==> src/rtl/bank_mem_pkg.sv <==
// Shared definitions for the 4-bank Hamming-coded memory: bank geometry,
// requester ids and the check-bit derivation used to size coded words.
package bank_mem_pkg;

  localparam int BANK_W    = 2;
  localparam int NUM_BANKS = 4;

  typedef enum logic {
    REQ_A = 1'b0,
    REQ_B = 1'b1
  } req_id_e;

  function automatic int parity_bits(input int data_width);
    return $clog2(data_width) + 1;
  endfunction

endpackage

==> src/rtl/rd_tag_pipe.sv <==
// Fixed-depth shift register carrying {valid, requester id} alongside each
// issued read so the returning word can be steered to its requester.
module rd_tag_pipe
  import bank_mem_pkg::*;
#(
  parameter int DEPTH = 2
) (
  input  logic    clk,
  input  logic    clr,
  input  logic    push_valid,
  input  req_id_e push_id,
  output logic    pop_valid,
  output req_id_e pop_id
);

  logic    valid_q [DEPTH];
  req_id_e id_q    [DEPTH];

  always_ff @(posedge clk) begin
    if (clr) begin
      for (int i = 0; i < DEPTH; i++) begin
        valid_q[i] <= 1'b0;
        id_q[i]    <= REQ_A;
      end
    end else begin
      valid_q[0] <= push_valid;
      id_q[0]    <= push_id;
      for (int i = 1; i < DEPTH; i++) begin
        valid_q[i] <= valid_q[i-1];
        id_q[i]    <= id_q[i-1];
      end
    end
  end

  assign pop_valid = valid_q[DEPTH-1];
  assign pop_id    = id_q[DEPTH-1];

endmodule

==> src/rtl/bank_access_scheduler.sv <==
// Two-requester round-robin scheduler for the 4-bank coded memory with a
// per-bank recovery window, a registered issue port and tagged read return.
module bank_access_scheduler
  import bank_mem_pkg::*;
#(
  parameter int DATA_WIDTH    = 8,
  parameter int PARITY_BITS   = parity_bits(DATA_WIDTH),
  parameter int CODE_WIDTH    = DATA_WIDTH + PARITY_BITS + 1,
  parameter int ADDR_WIDTH    = 6,
  parameter int RD_LATENCY    = 2,
  parameter int BANK_RECOVERY = 2
) (
  input  logic                         i_clk,
  input  logic                         i_rst,
  input  logic                         i_req_a,
  input  logic                         i_we_a,
  input  logic [ADDR_WIDTH-1:0]        i_addr_a,
  input  logic [CODE_WIDTH-1:0]        i_wdata_a,
  output logic                         o_gnt_a,
  output logic                         o_rvalid_a,
  input  logic                         i_req_b,
  input  logic                         i_we_b,
  input  logic [ADDR_WIDTH-1:0]        i_addr_b,
  input  logic [CODE_WIDTH-1:0]        i_wdata_b,
  output logic                         o_gnt_b,
  output logic                         o_rvalid_b,
  output logic [CODE_WIDTH-1:0]        o_rdata,
  output logic                         o_mem_en,
  output logic                         o_mem_we,
  output logic [BANK_W-1:0]            o_mem_sel,
  output logic [ADDR_WIDTH-BANK_W-1:0] o_mem_addr,
  output logic [CODE_WIDTH-1:0]        o_mem_wdata,
  input  logic [CODE_WIDTH-1:0]        i_mem_rdata
);

  localparam int IN_BANK_W = ADDR_WIDTH - BANK_W;
  localparam int CNT_W     = (BANK_RECOVERY > 0) ? $clog2(BANK_RECOVERY + 1) : 1;

  // Handshake: a requester raises req with we/addr/wdata stable and keeps them
  // until it sees its one-cycle gnt; the request is consumed at the end of that
  // gnt cycle, so a still-high req during gnt is masked from arbitration.
  logic [BANK_W-1:0] bank_a, bank_b;
  logic [CNT_W-1:0]  cnt [NUM_BANKS];
  req_id_e           ptr;
  logic              elig_a, elig_b, pick_a, pick_b;
  logic              push_valid, pop_valid;
  req_id_e           push_id, pop_id;

  assign bank_a = i_addr_a[ADDR_WIDTH-1 -: BANK_W];
  assign bank_b = i_addr_b[ADDR_WIDTH-1 -: BANK_W];

  always_comb begin
    elig_a = i_req_a && !o_gnt_a && (cnt[bank_a] == '0);
    elig_b = i_req_b && !o_gnt_b && (cnt[bank_b] == '0);
    pick_a = 1'b0;
    pick_b = 1'b0;
    if (elig_a && elig_b) begin
      pick_a = (ptr == REQ_A);
      pick_b = (ptr == REQ_B);
    end else begin
      pick_a = elig_a;
      pick_b = elig_b;
    end
  end

  // The read tag enters the pipe on the same edge that raises o_mem_en, so it
  // exits after RD_LATENCY edges, when o_rdata captures i_mem_rdata.
  assign push_valid = (o_gnt_a && !i_we_a) || (o_gnt_b && !i_we_b);
  assign push_id    = o_gnt_b ? REQ_B : REQ_A;

  rd_tag_pipe #(
    .DEPTH (RD_LATENCY)
  ) u_rd_tag_pipe (
    .clk        (i_clk),
    .clr        (i_rst),
    .push_valid (push_valid),
    .push_id    (push_id),
    .pop_valid  (pop_valid),
    .pop_id     (pop_id)
  );

  always_ff @(posedge i_clk) begin
    if (i_rst) begin
      o_gnt_a     <= 1'b0;
      o_gnt_b     <= 1'b0;
      ptr         <= REQ_A;
      for (int k = 0; k < NUM_BANKS; k++) cnt[k] <= '0;
      o_mem_en    <= 1'b0;
      o_mem_we    <= 1'b0;
      o_mem_sel   <= '0;
      o_mem_addr  <= '0;
      o_mem_wdata <= '0;
      o_rvalid_a  <= 1'b0;
      o_rvalid_b  <= 1'b0;
      o_rdata     <= '0;
    end else begin
      o_gnt_a <= pick_a;
      o_gnt_b <= pick_b;
      if (pick_a || pick_b) ptr <= pick_a ? REQ_B : REQ_A;

      for (int k = 0; k < NUM_BANKS; k++) begin
        if ((pick_a && bank_a == BANK_W'(k)) || (pick_b && bank_b == BANK_W'(k)))
          cnt[k] <= CNT_W'(BANK_RECOVERY);
        else if (cnt[k] != '0)
          cnt[k] <= cnt[k] - CNT_W'(1);
      end

      // Fields are still held by the requester during its gnt cycle.
      o_mem_en <= o_gnt_a || o_gnt_b;
      if (o_gnt_a) begin
        o_mem_we    <= i_we_a;
        o_mem_sel   <= bank_a;
        o_mem_addr  <= i_addr_a[IN_BANK_W-1:0];
        o_mem_wdata <= i_wdata_a;
      end else if (o_gnt_b) begin
        o_mem_we    <= i_we_b;
        o_mem_sel   <= bank_b;
        o_mem_addr  <= i_addr_b[IN_BANK_W-1:0];
        o_mem_wdata <= i_wdata_b;
      end

      o_rvalid_a <= pop_valid && (pop_id == REQ_A);
      o_rvalid_b <= pop_valid && (pop_id == REQ_B);
      if (pop_valid) o_rdata <= i_mem_rdata;
    end
  end

endmodule

==> config.mk <==
export PLATFORM = ihp-sg13g2
export DESIGN_NAME = bank_access_scheduler
export DESIGN_NICKNAME = d
export VERILOG_FILES = /design/src/rtl/bank_mem_pkg.sv /design/src/rtl/rd_tag_pipe.sv /design/src/rtl/bank_access_scheduler.sv
export SDC_FILE = /design/constraint.sdc
export NUM_CORES = 1
export LEC_CHECK = 0
export BUFFER_PORTS_ARGS = -buffer_cell sg13g2_buf_2
export CORE_MARGIN = 22
export CORE_UTILIZATION = 50
export CTS_BUF_LIST = sg13g2_buf_16
export DETAILED_ROUTE_END_ITERATION = 16
export PLACE_DENSITY = 0.81
export SETUP_SLACK_MARGIN = 0.3
export SKIP_LAST_GASP = 1
export SYNTH_ARGS = -nofsm -noshare
export SYNTH_HDL_FRONTEND = slang
export SYNTH_SLANG_ARGS = --single-unit
==> constraint.sdc <==
create_clock -name i_clk -period 1.6 [get_ports i_clk]
set_clock_uncertainty 0.1 [all_clocks]
set_input_delay 0.24 -clock i_clk [delete_from_list [all_inputs] [get_ports i_clk]]
set_output_delay 0.24 -clock i_clk [all_outputs]
set_load 0.02 [all_outputs]
==> ihp-sg13g2_excerpts/config.mk <==
# Some lines of ihp-sg13g2/config.mk
# A value set with ?= is a default, which the design's own settings replace.
export DONT_USE_CELLS += \
sg13g2_lgcp_1 \
sg13g2_sighold \
sg13g2_slgcp_1 \
sg13g2_dfrbp_2
export IO_PLACER_V ?= Metal2
export IO_PLACER_H ?= Metal3
export MIN_ROUTING_LAYER    ?= Metal2
export MAX_ROUTING_LAYER    ?= Metal5
==> ihp-sg13g2_excerpts/tech.lef <==
# Some lines of ihp-sg13g2/lef/sg13g2_tech.lef
LAYER Metal2
  TYPE ROUTING ;
  DIRECTION VERTICAL ;
  PITCH 0.48 ;
  WIDTH 0.20 ;
END Metal2
LAYER Metal3
  TYPE ROUTING ;
  DIRECTION HORIZONTAL ;
  PITCH 0.42 ;
  WIDTH 0.20 ;
END Metal3
LAYER Metal4
  TYPE ROUTING ;
  DIRECTION VERTICAL ;
  PITCH 0.48 ;
  WIDTH 0.20 ;
END Metal4
LAYER Metal5
  TYPE ROUTING ;
  DIRECTION HORIZONTAL ;
  PITCH 0.42 ;
  WIDTH 0.20 ;
END Metal5
# Some lines of ihp-sg13g2/lef/sg13g2_stdcell.lef
SITE CoreSite
  CLASS CORE ;
  SIZE 0.48 BY 3.78 ;
END CoreSite
==> ihp-sg13g2_excerpts/setRC.tcl <==
# Some lines of ihp-sg13g2/setRC.tcl
# Resistance in kohm and capacitance in pF, per um of wire. Final timing uses extracted values instead.
set_layer_rc -layer Metal2 -resistance 2.53519E-03 -capacitance 1.69121E-04
set_layer_rc -layer Metal3 -resistance 1.54329E-03 -capacitance 1.82832E-04
set_layer_rc -layer Metal4 -resistance 6.31424E-04 -capacitance 1.66454E-04
set_layer_rc -layer Metal5 -resistance 6.84051E-04 -capacitance 8.57431E-05
set_wire_rc -signal -resistance 2.07259E-03 -capacitance 1.73072E-04
set_wire_rc -clock -resistance 2.48603E-03 -capacitance 1.44812E-04
==> ihp-sg13g2_excerpts/cells.lib <==
/* An excerpt, not the whole library; the values are those that the flow read. It holds, for a
   selection of cell families, the type with the most instances after synthesis of the first run.
   Some cells of the worst setup path after layout of the first run are included. Delay tables are
   given for some arcs of that path. Further tables are examples, with their first few index points
   only. Other cells, attributes and tables are omitted. */
/* ihp-sg13g2/lib/sg13g2_stdcell_typ_1p20V_25C.lib */
library (sg13g2_stdcell_typ_1p20V_25C) {
  delay_model : table_lookup;
  capacitive_load_unit (1,pf);
  leakage_power_unit : "1pW";
  time_unit : "1ns";
  voltage_unit : "1V";
  input_threshold_pct_fall : 50;
  input_threshold_pct_rise : 50;
  nom_temperature : 25;
  nom_voltage : 1.2;
  output_threshold_pct_fall : 50;
  output_threshold_pct_rise : 50;
  slew_lower_threshold_pct_fall : 20;
  slew_lower_threshold_pct_rise : 20;
  slew_upper_threshold_pct_fall : 80;
  slew_upper_threshold_pct_rise : 80;
  operating_conditions (sg13g2_stdcell_typ_1p20V_25C) {
    process : 1;
    temperature : 25;
    voltage : 1.2;
  }
  lu_table_template (TIMING_DELAY_7x7ds1) {
    variable_1 : input_net_transition;
    variable_2 : total_output_net_capacitance;
  }
  power_lut_template (passive_POWER_7x1ds1) {
    variable_1 : input_transition_time;
  }
  cell (sg13g2_a21oi_1) {
    area : 9.072;
    cell_leakage_power : 114.477;
    pin (Y) {
      direction : "output";
      function : "!((A1*A2)+B1)";
    }
    pin (A1) {
      direction : "input";
      capacitance : 0.00301392;
    }
    pin (A2) {
      direction : "input";
      capacitance : 0.00304949;
    }
    pin (B1) {
      direction : "input";
      capacitance : 0.00287829;
    }
  }
  cell (sg13g2_buf_2) {
    area : 9.072;
    pin (X) {
      direction : "output";
      function : "A";
      timing () {
        related_pin : "A";
        timing_sense : positive_unate;
        timing_type : combinational;
        cell_rise (TIMING_DELAY_7x7ds1) {
          index_1 ("0.0186, 0.0966, 0.174, 0.3294, 0.6408, 1.263, 2.5074");
          index_2 ("0.001, 0.0468, 0.078, 0.1296, 0.216, 0.36, 0.6");
          values ( \
            "0.0560683, 0.126202, 0.169967, 0.241918, 0.362315, 0.562233, 0.895548", \
            "0.0935084, 0.164723, 0.20844, 0.280341, 0.400506, 0.601202, 0.934418", \
            "0.117733, 0.190429, 0.234213, 0.306203, 0.42641, 0.626761, 0.960431", \
            "0.152792, 0.229717, 0.272788, 0.344359, 0.46425, 0.664215, 0.997503", \
            "0.200937, 0.287749, 0.330368, 0.401223, 0.520785, 0.719891, 1.05289", \
            "0.26609, 0.368462, 0.411913, 0.48229, 0.601108, 0.800279, 1.13212", \
            "0.354724, 0.48041, 0.528316, 0.600564, 0.719995, 0.917843, 1.24889" \
          );
        }
      }
    }
    pin (A) {
      direction : "input";
      capacitance : 0.00261926;
    }
  }
  cell (sg13g2_dfrbpq_1) {
    area : 48.9888;
    cell_leakage_power : 510.516;
    pin (Q) {
      direction : "output";
      function : "IQ";
      timing () {
        related_pin : "CLK";
        timing_sense : non_unate;
        timing_type : rising_edge;
        cell_rise (TIMING_DELAY_7x7ds1) {
          index_1 ("0.0186, 0.0966, 0.174, 0.3294, 0.6408, 1.263, 2.5074");
          index_2 ("0.001, 0.0234, 0.039, 0.0648, 0.108, 0.18, 0.3");
          values ( \
            "0.156312, 0.221556, 0.264872, 0.336742, 0.456284, 0.655461, 0.98727", \
            "0.193883, 0.259702, 0.303134, 0.374646, 0.494267, 0.693571, 1.02603", \
            "0.219552, 0.28525, 0.328671, 0.400172, 0.519756, 0.718981, 1.05283", \
            "0.258003, 0.323679, 0.367198, 0.438686, 0.558207, 0.75734, 1.0894", \
            "0.313349, 0.378983, 0.422406, 0.494019, 0.613563, 0.812697, 1.14462", \
            "0.389671, 0.455303, 0.498808, 0.570266, 0.689911, 0.889149, 1.22102", \
            "0.492522, 0.55849, 0.601935, 0.673454, 0.793027, 0.992345, 1.32417" \
          );
        }
      }
    }
    pin (CLK) {
      direction : "input";
      capacitance : 0.00276968;
      internal_power () {
        rise_power (passive_POWER_7x1ds1) {
          index_1 ("0.0186, 0.0966");
          values ( \
            "0.0110468, 0.0106605" \
          );
        }
      }
    }
    pin (D) {
      direction : "input";
      capacitance : 0.00141962;
    }
    pin (RESET_B) {
      direction : "input";
      capacitance : 0.00508666;
    }
    ff (IQ,IQN) {
      clear : "RESET_B'";
      clocked_on : "CLK";
      next_state : "D";
    }
  }
  cell (sg13g2_nand2_1) {
    area : 7.2576;
    cell_leakage_power : 81.2456;
    pin (Y) {
      direction : "output";
      function : "!(A*B)";
    }
    pin (A) {
      direction : "input";
      capacitance : 0.00288593;
    }
    pin (B) {
      direction : "input";
      capacitance : 0.00297812;
    }
  }
}
**The excerpt's cells in the synthesized netlist of the first run**

Instances and area:

| cell | number | area (sq um) |
|---|---|---|
| nand2_1 | 66 | 479.0 |
| dfrbpq_1 | 51 | 2,498.4 |
| a21oi_1 | 39 | 353.8 |
| types not in the excerpt (19) | 98 | 1,014.1 |
| all cells | 254 | 4,345.4 |

**Slew, load and delay along the final worst setup path of the first run**

Extracted parasitics: loads include the wires, and delays are computed at the effective capacitance, not at the whole load.

- Kind: reg2out
- Launch clock arrival: 0.1584 ns

Arc by arc:

| cell | timing arc | edges | wire delay to the input (ns) | slew at the input (ns) | load (pF) | arc delay (ns) | output arrival (ns) |
|---|---|---|---|---|---|---|---|
| dfrbpq_1 | CLK to Q | rise to rise | 0.0000 | 0.0229 | 0.0427 | 0.2771 | 0.4355 |
| buf_4 | A to X | rise to rise | 0.0003 | 0.1780 | 0.0421 | 0.1781 | 0.6139 |
| buf_1 | A to X | rise to rise | 0.0007 | 0.0618 | 0.0288 | 0.1491 | 0.7637 |
| buf_2 | A to X | rise to rise | 0.0001 | 0.1232 | 0.0238 | 0.1373 | 0.9011 |

- Arrival: 0.9014 ns
- Required time: 1.2600 ns
- Path slack: 0.3586 ns

==> run summary, run 1 <==
Well Taps -> 0
Synth warnings -> 1
CTS tree -> done
Placer's final routability congestion estimate -> 0.559
Layout fillers -> 404
Startpoint types -> flop
Routed len/inst -> 23.2 um
Routed Antenna Nets -> 0
Metal2 Routed Length -> 5310 um
Synth area leaders -> dfrbpq_1 57%, nand2_1 11%, a21oi_1 8.1%
Top-level I/O count -> 95
Largest area contributor in the netlist -> dfrbpq_1
Nets -> 474
Largest net degree at the start of global routing -> 9
Status -> completed
All-Layer GR Usage -> 7.09%
Mux share of post-synthesis cell area -> 6.68%
Int Pwr -> 2790 uW
Multi-input logic area -> 1710 um^2
Max cap viols -> 0
Critical path arrival -> 0.90 ns
Initial Util -> 51.4%
Port Buf Inserts -> 94
Final min period -> 1.24 ns
Die height -> 137 um
Yosys top cell area share -> 57.5%
Antenna cells -> 0
Core area -> 8450 um^2
Row cnt -> 24
Clock slew at reported path FFs -> 0.02 ns
DIE AREA -> 18800 um^2
Placed Cells incl. Taps -> 405
Setup_tns -> 0 ns
Compound-Gate Fraction of Synth Area -> 11.5%
Worst Setup End Kind -> output pin
Clock Power Share -> 35.5%
Share of layout cells above drive strength 1 -> 25.0%
Clock tree buffer depth -> 2
Final setup margin -> 0.359 ns
Sink Count -> 51
Aggregate routed wire length -> 9730 um
Synthesized area per cell -> 17.1 um^2
Register bit total from synthesis -> 51
Post-synthesis simple-gate area fraction -> 21.1%
Chip width -> 137 um
Reg area -> 2500 um^2
Non-Filler Instances -> 420
Sequential share of the synthesized area -> 57.5%
Total power divided by cell area -> 554 nW/um^2
Final setup violating endpoints -> 0
Net Sw Frac -> 16.8%
Most frequent cells after synthesis -> 66 x nand2_1, 51 x dfrbpq_1, 39 x a21oi_1, 16 x mux2_1, 13 x buf_1
Routed length on Metal3 -> 4230 um
Psw -> 565 uW
Area delta synth->final -> 39.5%
Vias per inst -> 5.14
Kind of critical path -> flop to output pin
Num CTS Buffers -> 9
Max Slew Vio Count -> 0
Syn Std Cell Area -> 4350 um^2
Hold Crit Class -> flop to flop
Worst slew pin tran -> 0.251 ns
# DRC -> 0
RSZ-0062 raised after global routing -> false
DRT iter0 DRCs -> 131
Top Metal Used -> Metal4
Final Hold Fails -> 0
Synth unique cells -> 22
Initial antenna violation count -> 0
Maximum level of the CTS H-tree -> 3
Pre-CTS setup slack -> 0.235 ns
Routed vias -> 2157
Worst Path Required -> 1.26 ns
Post-synthesis xor/xnor area fraction -> 0%
Max-fanout violation count -> 0
Max rail drop VDD -> 7140 uV
Critical Path Fanout Max -> 7
HPWL Detailed -> 8090 um
Most common flop cell mapped by yosys -> dfrbpq_1
Cells after synthesis -> 254
Top-count cell post-synth -> nand2_1
FMAX -> 806 MHz
Global-route wire length before repair -> 15000 um
Vias in the first global route -> 2164
Clock latency on the worst-skew pair -> 0.16 ns
WL Metal4 -> 183 um
P_leak -> 0.185 uW
Total gr overflow -> 0
1st-pass router iterations -> 4
Main combinational cell family by area after synthesis -> simple AND/OR/NAND/NOR gates
Relative slew slack -> 90.0%
CTS root buffer -> buf_16
Comb power frac -> 9.5%
Crit share post-route -> 77.6%
Reg power frac -> 54.9%
## path summary, 6_finish.rpt
path,from,to,slack (ns),cells after the start
min,u_rd_tag_pipe.id_q[0][1],o_rvalid_a,0.14,1
max,o_gnt_b,o_gnt_b,0.36,3
max reg2reg,cnt[3][0],cnt[0][1],0.36,5
min reg2reg,u_rd_tag_pipe.id_q[0][1],o_rvalid_a,0.14,1
## flip-flops by register name, indices dropped and copies added (netlist names)
| register | count |
|---|---|
| o_mem_sel | 2 |
| o_rvalid_b | 1 |
| o_rvalid_a | 1 |
| u_rd_tag_pipe.id_q | 2 |
| u_rd_tag_pipe.valid_q | 2 |
| o_mem_en | 1 |
| o_mem_wdata | 13 |
| o_gnt_a | 1 |
| o_mem_addr | 4 |
| ptr | 1 |
| o_rdata | 13 |
| o_gnt_b | 1 |
| cnt | 8 |
| o_mem_we | 1 |
## power groups by stage
stage | logic [uW] | registers, uW | clock network, uW
finish | 320 | 1850 | 1190
global placement | 308 | 1860 | 0
global route | 349 | 1850 | 1260
floorplan | 154 | 1880 | 0
CTS | 317 | 1850 | 1210
detailed placement | 316 | 1860 | 0
## stage by stage
step,hold WS (ns),area [um^2],total power [uW],util [%]
global route,0.151,6060,3460,71.8
detailed placement,0.141,5610,2180,66.5
floorplan,0.134,4710,2040,-
finish,0.145,6060,3360,71.8
global placement,0.140,5610,2170,66.5
CTS,0.143,6050,3380,71.6
## cells in the final DEF, fill, tap and decap left out, drive strengths merged, types with 2 or more instances in the layout
cell | Yosys | final
a21oi | 39 | 39
nor3 | 6 | 6
a21o | 3 | 3
nand3 | 6 | 6
and2 | 3 | 3
and3 | 3 | 3
or2 | 5 | 5
nor2 | 7 | 7
a22oi | 3 | 3
dfrbpq | 51 | 51
o21ai | 5 | 5
nor2b | 10 | 10
tiehi | 1 | 51
nand2b | 6 | 6
inv | 7 | 12
nand2 | 66 | 66
a221oi | 2 | 2
buf | 13 | 124
mux2 | 16 | 16
## critical path: stages (launching register included)
cell      delay [ns]
dfrbpq_1        0.28
buf_4           0.18
buf_1           0.15
buf_2           0.14
## layer usage
metal,vias to the layer above,track usage (%)
Metal4,0,0.0737
Metal5,-,0
Metal1,1171,-
Metal3,50,10.9
Metal2,936,18.3
## cell families after synthesis
group | Yosys count
buffers and inverters | 20
AND/OR/NAND/NOR | 114
AO/OA/AOI/OAI | 52
multiplexers | 16
other | 1
flip-flops | 51
## what timing repair did
| action | 4_1_cts | 5_1_grt |
|---|---|---|
| hold buffers | 0 | 0 |
| gates resized for setup | 0 | 1 |
| setup endpoints to repair | 0 | 8 |
| setup buffers | 0 | 1 |
## layout make-up
| type | instances | share of cell area, % |
|---|---|---|
| multi-input combinational | 182 | 28.2 |
| clock inverter | 5 | 0.449 |
| sequential | 51 | 41.2 |
| clock buffer | 9 | 6.73 |
| tie | 51 | 6.11 |
| timing repair buffer | 115 | 16.7 |
| inverter | 7 | 0.629 |
(Power assumes the default switching activity.)
==> run 2: changes to the inputs <==
Clock period 1.6 ns to 1.2 ns, I/O delays scaled along.
==> run summary, run 2 (same netlist as run 1, synthesis figures left out) <==
Net Sw Frac -> 17.3%
Crit share post-route -> 97.7%
Top-level I/O count -> 95
Initial antenna violation count -> 0
Final Hold Fails -> 0
HPWL Detailed -> 8040 um
Start of the worst register-to-register path -> cnt[1][0]
Status -> completed
Worst slew pin tran -> 0.183 ns
Clock slew at reported path FFs -> 0.02 ns
Sink Count -> 51
Share of layout cells above drive strength 1 -> 32.9%
Die height -> 137 um
Int Pwr -> 3810 uW
Reg-to-Reg End -> cnt[3][1]
Maximum level of the CTS H-tree -> 3
Initial Util -> 51.4%
Metal2 Track Usage GR -> 20.6%
Vias per inst -> 5.24
Largest net degree at the start of global routing -> 9
Kind of critical path -> flop to flop
Total gr overflow -> 0
Top Usage Layer GRT -> Metal2
Final design utilization -> 77.0%
FMAX -> 853 MHz
Startpoint types -> flop
Final hold slack -> 0.0922 ns
Chip width -> 137 um
Critical Path Fanout Max -> 5
Clock latency on the worst-skew pair -> 0.16 ns
Vias in the first global route -> 2279
Nets -> 490
Max rail drop VDD -> 9400 uV
Reg power frac -> 53.5%
Well Taps -> 0
CTS root buffer -> buf_16
Num CTS Buffers -> 9
Worst Setup End Kind -> flop
Final setup violating endpoints -> 0
Comb power frac -> 11.6%
Max-fanout violation count -> 0
All-Layer GR Usage -> 7.37%
Hold_sp -> i_mem_rdata[7]
Cts hold-fix bufs -> 0
Cell count of the worst reg-to-reg path -> 6
Critical path arrival -> 1.12 ns
Aggregate routed wire length -> 10500 um
Area delta synth->final -> 49.7%
Core area -> 8450 um^2
Clock tree buffer depth -> 2
1st-pass router iterations -> 4
GRT Metal3 Usage -> 10.3%
Routed len/inst -> 23.9 um
Commonest non-fill, non-tap cell in the layout -> buf_2
# DRC -> 0
Top Registers -> o_mem_wdata: 13 flops, o_rdata: 13 flops, cnt: 8 flops
Clock Power Share -> 34.9%
P_leak -> 0.173 uW
Row cnt -> 24
Port Buf Inserts -> 94
DIE AREA -> 18800 um^2
Most frequent cells in the layout -> 99 x buf_2, 60 x nand2_1, 51 x tiehi
Global-route wire length before repair -> 15300 um
Total power -> 4610 uW
Max Slew Vio Count -> 0
CTS tree -> done
Placer's final routability congestion estimate -> 0.561
Routed Antenna Nets -> 0
Psw -> 796 uW
Hold Crit Class -> input port to flop
Antenna cells -> 0
Total power divided by cell area -> 708 nW/um^2
Grt Metal4 use -> 0%
RSZ-0062 raised after global routing -> true
Hold endpoint -> o_rdata[7]
Worst Path Required -> 1.14 ns
Final min period -> 1.17 ns
Hold path depth -> 3
DRT iter0 DRCs -> 135
Max cap viols -> 0
Worst R2R Setup Slack -> 0.03 ns
Routed vias -> 2294
Relative slew slack -> 92.7%
## run 2: cell types whose count changed in the layout (fill, tap and decap cells not counted), sizes merged
| cell | delta |
|---|---|
| inv | +2 |
| buf | +16 |
## run 2: critical path, stage by stage (launching register included)
cell and delay, ns:
dfrbpq_2 0.18, or2_1 0.12, a221oi_1 0.17, buf_2 0.15
nand3_1 0.11, o21ai_1 0.13, a21o_1 0.10
## run 2: stage by stage
step	setup slack, ns	instance area [um^2]	setup TNS [ns]	instances
3_3_place_gp	0.0463	5640	0	408
6_report	0.0274	6510	0	438
4_1_cts	0.0855	6250	0	433
3_5_place_dp	0.0321	5640	0	408
5_1_grt	-0.00434	6510	-0.00434	438
2_1_floorplan	0.0439	4750	0	304
## run 2: worst max-delay path by stage
stage / slack, ns / endpoint / from / cells after the start
after global placement: 0.05 / cnt[3][1] / i_addr_a[5] / 7
after floorplan: 0.04 / cnt[0][1] / o_gnt_a / 6
after detailed placement: 0.03 / cnt[1][1] / i_addr_a[5] / 7
after global routing: -0.004 / cnt[3][1] / cnt[1][0] / 6
final: 0.03 / cnt[3][1] / cnt[1][0] / 6
after CTS: 0.09 / cnt[1][1] / cnt[1][0] / 6
## run 2: routing by layer
metal / wire length [um] / part of all wire, % / vias up
Metal3: 4150 / 40 / 71
Metal2: 6000 / 57 / 1013
Metal5: 0 / 0 / -
Metal1: - / - / 1210
Metal4: 340 / 3.2 / 0
## run 2: power by group through the flow
stage	Combinational, uW	Clock (uW)	Sequential [uW]
4_1_cts	462	1630	2460
2_1_floorplan	217	0	2510
5_1_grt	574	1690	2470
3_5_place_dp	427	0	2480
3_3_place_gp	419	0	2480
6_report	535	1610	2460
## run 2: cell type report
type	instances	area (um^2)
clock buffers	9	408
clock inverters	7	38.1
fillers	360	1940
inverters	7	43.5
multi-input cells	182	1770
flip-flops and latches	51	2510
tie cells	51	370
repair buffers	131	1370
## run 2: timing repair
action                                 CTS  global route
setup endpoints to repair               30            33
endpoints found under the hold margin    0             0
resized for setup                       23            32
setup buffers                            9             5
pin swaps                               10             9
==> run 3: changes to the inputs <==
Settings changed: BUFFER_PORTS_ARGS -buffer_cell sg13g2_buf_2 to -buffer_cell sg13g2_buf_4.
==> run summary, run 3 (same netlist as run 1, synthesis figures left out) <==
Final Hold Fails -> 0
Pre-CTS setup slack -> 0.0236 ns
Routed length on Metal3 -> 4490 um
Chip width -> 137 um
Reg area -> 2510 um^2
Area delta synth->final -> 64.1%
Worst Setup End Kind -> flop
Kind of critical path -> flop to flop
Clock slew at reported path FFs -> 0.02 ns
Sink Count -> 51
Finished Cell Area -> 7130 um^2
Layout fillers -> 291
Critical Path Fanout Max -> 4
Max-fanout violation count -> 0
Placed Cells incl. Taps -> 407
Commonest non-fill, non-tap cell in the layout -> buf_4
Dpl cell area -> 6160 um^2
Global-route wire length before repair -> 16000 um
Worst slew pin tran -> 0.202 ns
HPWL Detailed -> 8200 um
Maximum level of the CTS H-tree -> 3
Total power divided by cell area -> 662 nW/um^2
Largest net degree at the start of global routing -> 9
DRT iter0 DRCs -> 118
# DRC -> 0
Final design utilization -> 84.4%
Antenna cells -> 0
Nets -> 494
Top Registers -> o_mem_wdata: 13 flops, o_rdata: 13 flops, cnt: 8 flops
Clock tree buffer depth -> 2
Routed vias -> 2338
P_leak -> 0.156 uW
Crit share post-route -> 96.5%
Num CTS Buffers -> 9
Core area -> 8450 um^2
Final setup margin -> 0.0424 ns
WL Metal4 -> 503 um
Die height -> 137 um
1st-pass router iterations -> 5
Top-level I/O count -> 95
Metal2 Routed Length -> 6270 um
RSZ-0062 raised after global routing -> true
Port Buf Inserts -> 94
Placer's final routability congestion estimate -> 0.559
Clock latency on the worst-skew pair -> 0.16 ns
Most frequent cells in the layout -> 96 x buf_4, 63 x nand2_1, 51 x tiehi
Status -> completed
Vias per inst -> 5.29
Routed len/inst -> 25.5 um
Well Taps -> 0
Max rail drop VDD -> 12400 uV
Total power -> 4720 uW
Hold Crit Class -> input port to flop
Initial Util -> 51.4%
Max cap viols -> 0
Routed Antenna Nets -> 0
Initial antenna violation count -> 0
Worst Path Required -> 1.14 ns
Row cnt -> 24
FMAX -> 864 MHz
Final setup violating endpoints -> 0
Relative slew slack -> 91.9%
Total gr overflow -> 0
DIE AREA -> 18800 um^2
CTS tree -> done
CTS root buffer -> buf_16
Aggregate routed wire length -> 11300 um
Non-Filler Instances -> 442
All-Layer GR Usage -> 7.73%
Share of layout cells above drive strength 1 -> 33.0%
Startpoint types -> flop
Vias in the first global route -> 2308
Critical path arrival -> 1.10 ns
Multi-input logic area -> 1760 um^2
Max Slew Vio Count -> 0
Final min period -> 1.16 ns
==> run 3: cell count changes in the layout (fill, tap and decap cells not counted), sizes merged <==
| cell | before | now |
|---|---|---|
| buf | 140 | 144 |
==> run 3: layout make-up <==
cell class                 instances  area share, %
clock buffer                       9           5.73
sequential                        51           35.2
multi-input combinational        182           24.7
timing repair buffer             135           27.9
clock inverter                     7          0.534
tie                               51           5.19
inverter                           7          0.738
==> run 3: repair_timing <==
action                     in CTS  in global routing
setup buffers                  10                  9
setup endpoints to repair      27                 33
hold buffers                    0                  0
pin swaps                       9                  8
gates resized for setup        24                 36
==> run 3: where the power goes <==
part | switching (uW) | internal (uW)
Clock | 508 | 1110
Combinational | 278 | 364
Sequential | 35.3 | 2430
Total | 821 | 3900
==> run 3: worst max-delay path: stages, from the launching register on <==
cell	delay (ns)
dfrbpq_2	0.19
or2_1	0.12
buf_1	0.07
a22oi_1	0.15
nand3b_1	0.15
and3_2	0.15
a21o_1	0.11
==> run 3: per-stage QoR <==
step                      hold WS, ns  setup TNS [ns]
after floorplan                 0.134               0
after global placement          0.139               0
after detailed placement        0.147               0
after CTS                      0.0750               0
after global routing           0.0773         -0.0141
final                          0.0854               0
==> run 3: per-layer routing <==
metal	up-vias	part of all wire (%)	global-route usage, %
Metal5	-	0	0
Metal4	0	4.5	0
Metal3	68	40	11.1
Metal2	1057	56	21.1
Metal1	1213	-	-
==> run 3: final timing paths <==
check                                         startpoint         end  slack (ns)  cells past startpoint
worst max-delay path                           cnt[0][0]   cnt[0][1]        0.04                      6
worst min-delay path                               i_rst   cnt[1][0]        0.09                      2
worst max register to register                 cnt[0][0]   cnt[0][1]        0.04                      6
worst min register to register  u_rd_tag_pipe.id_q[0][1]  o_rvalid_a        0.15                      1
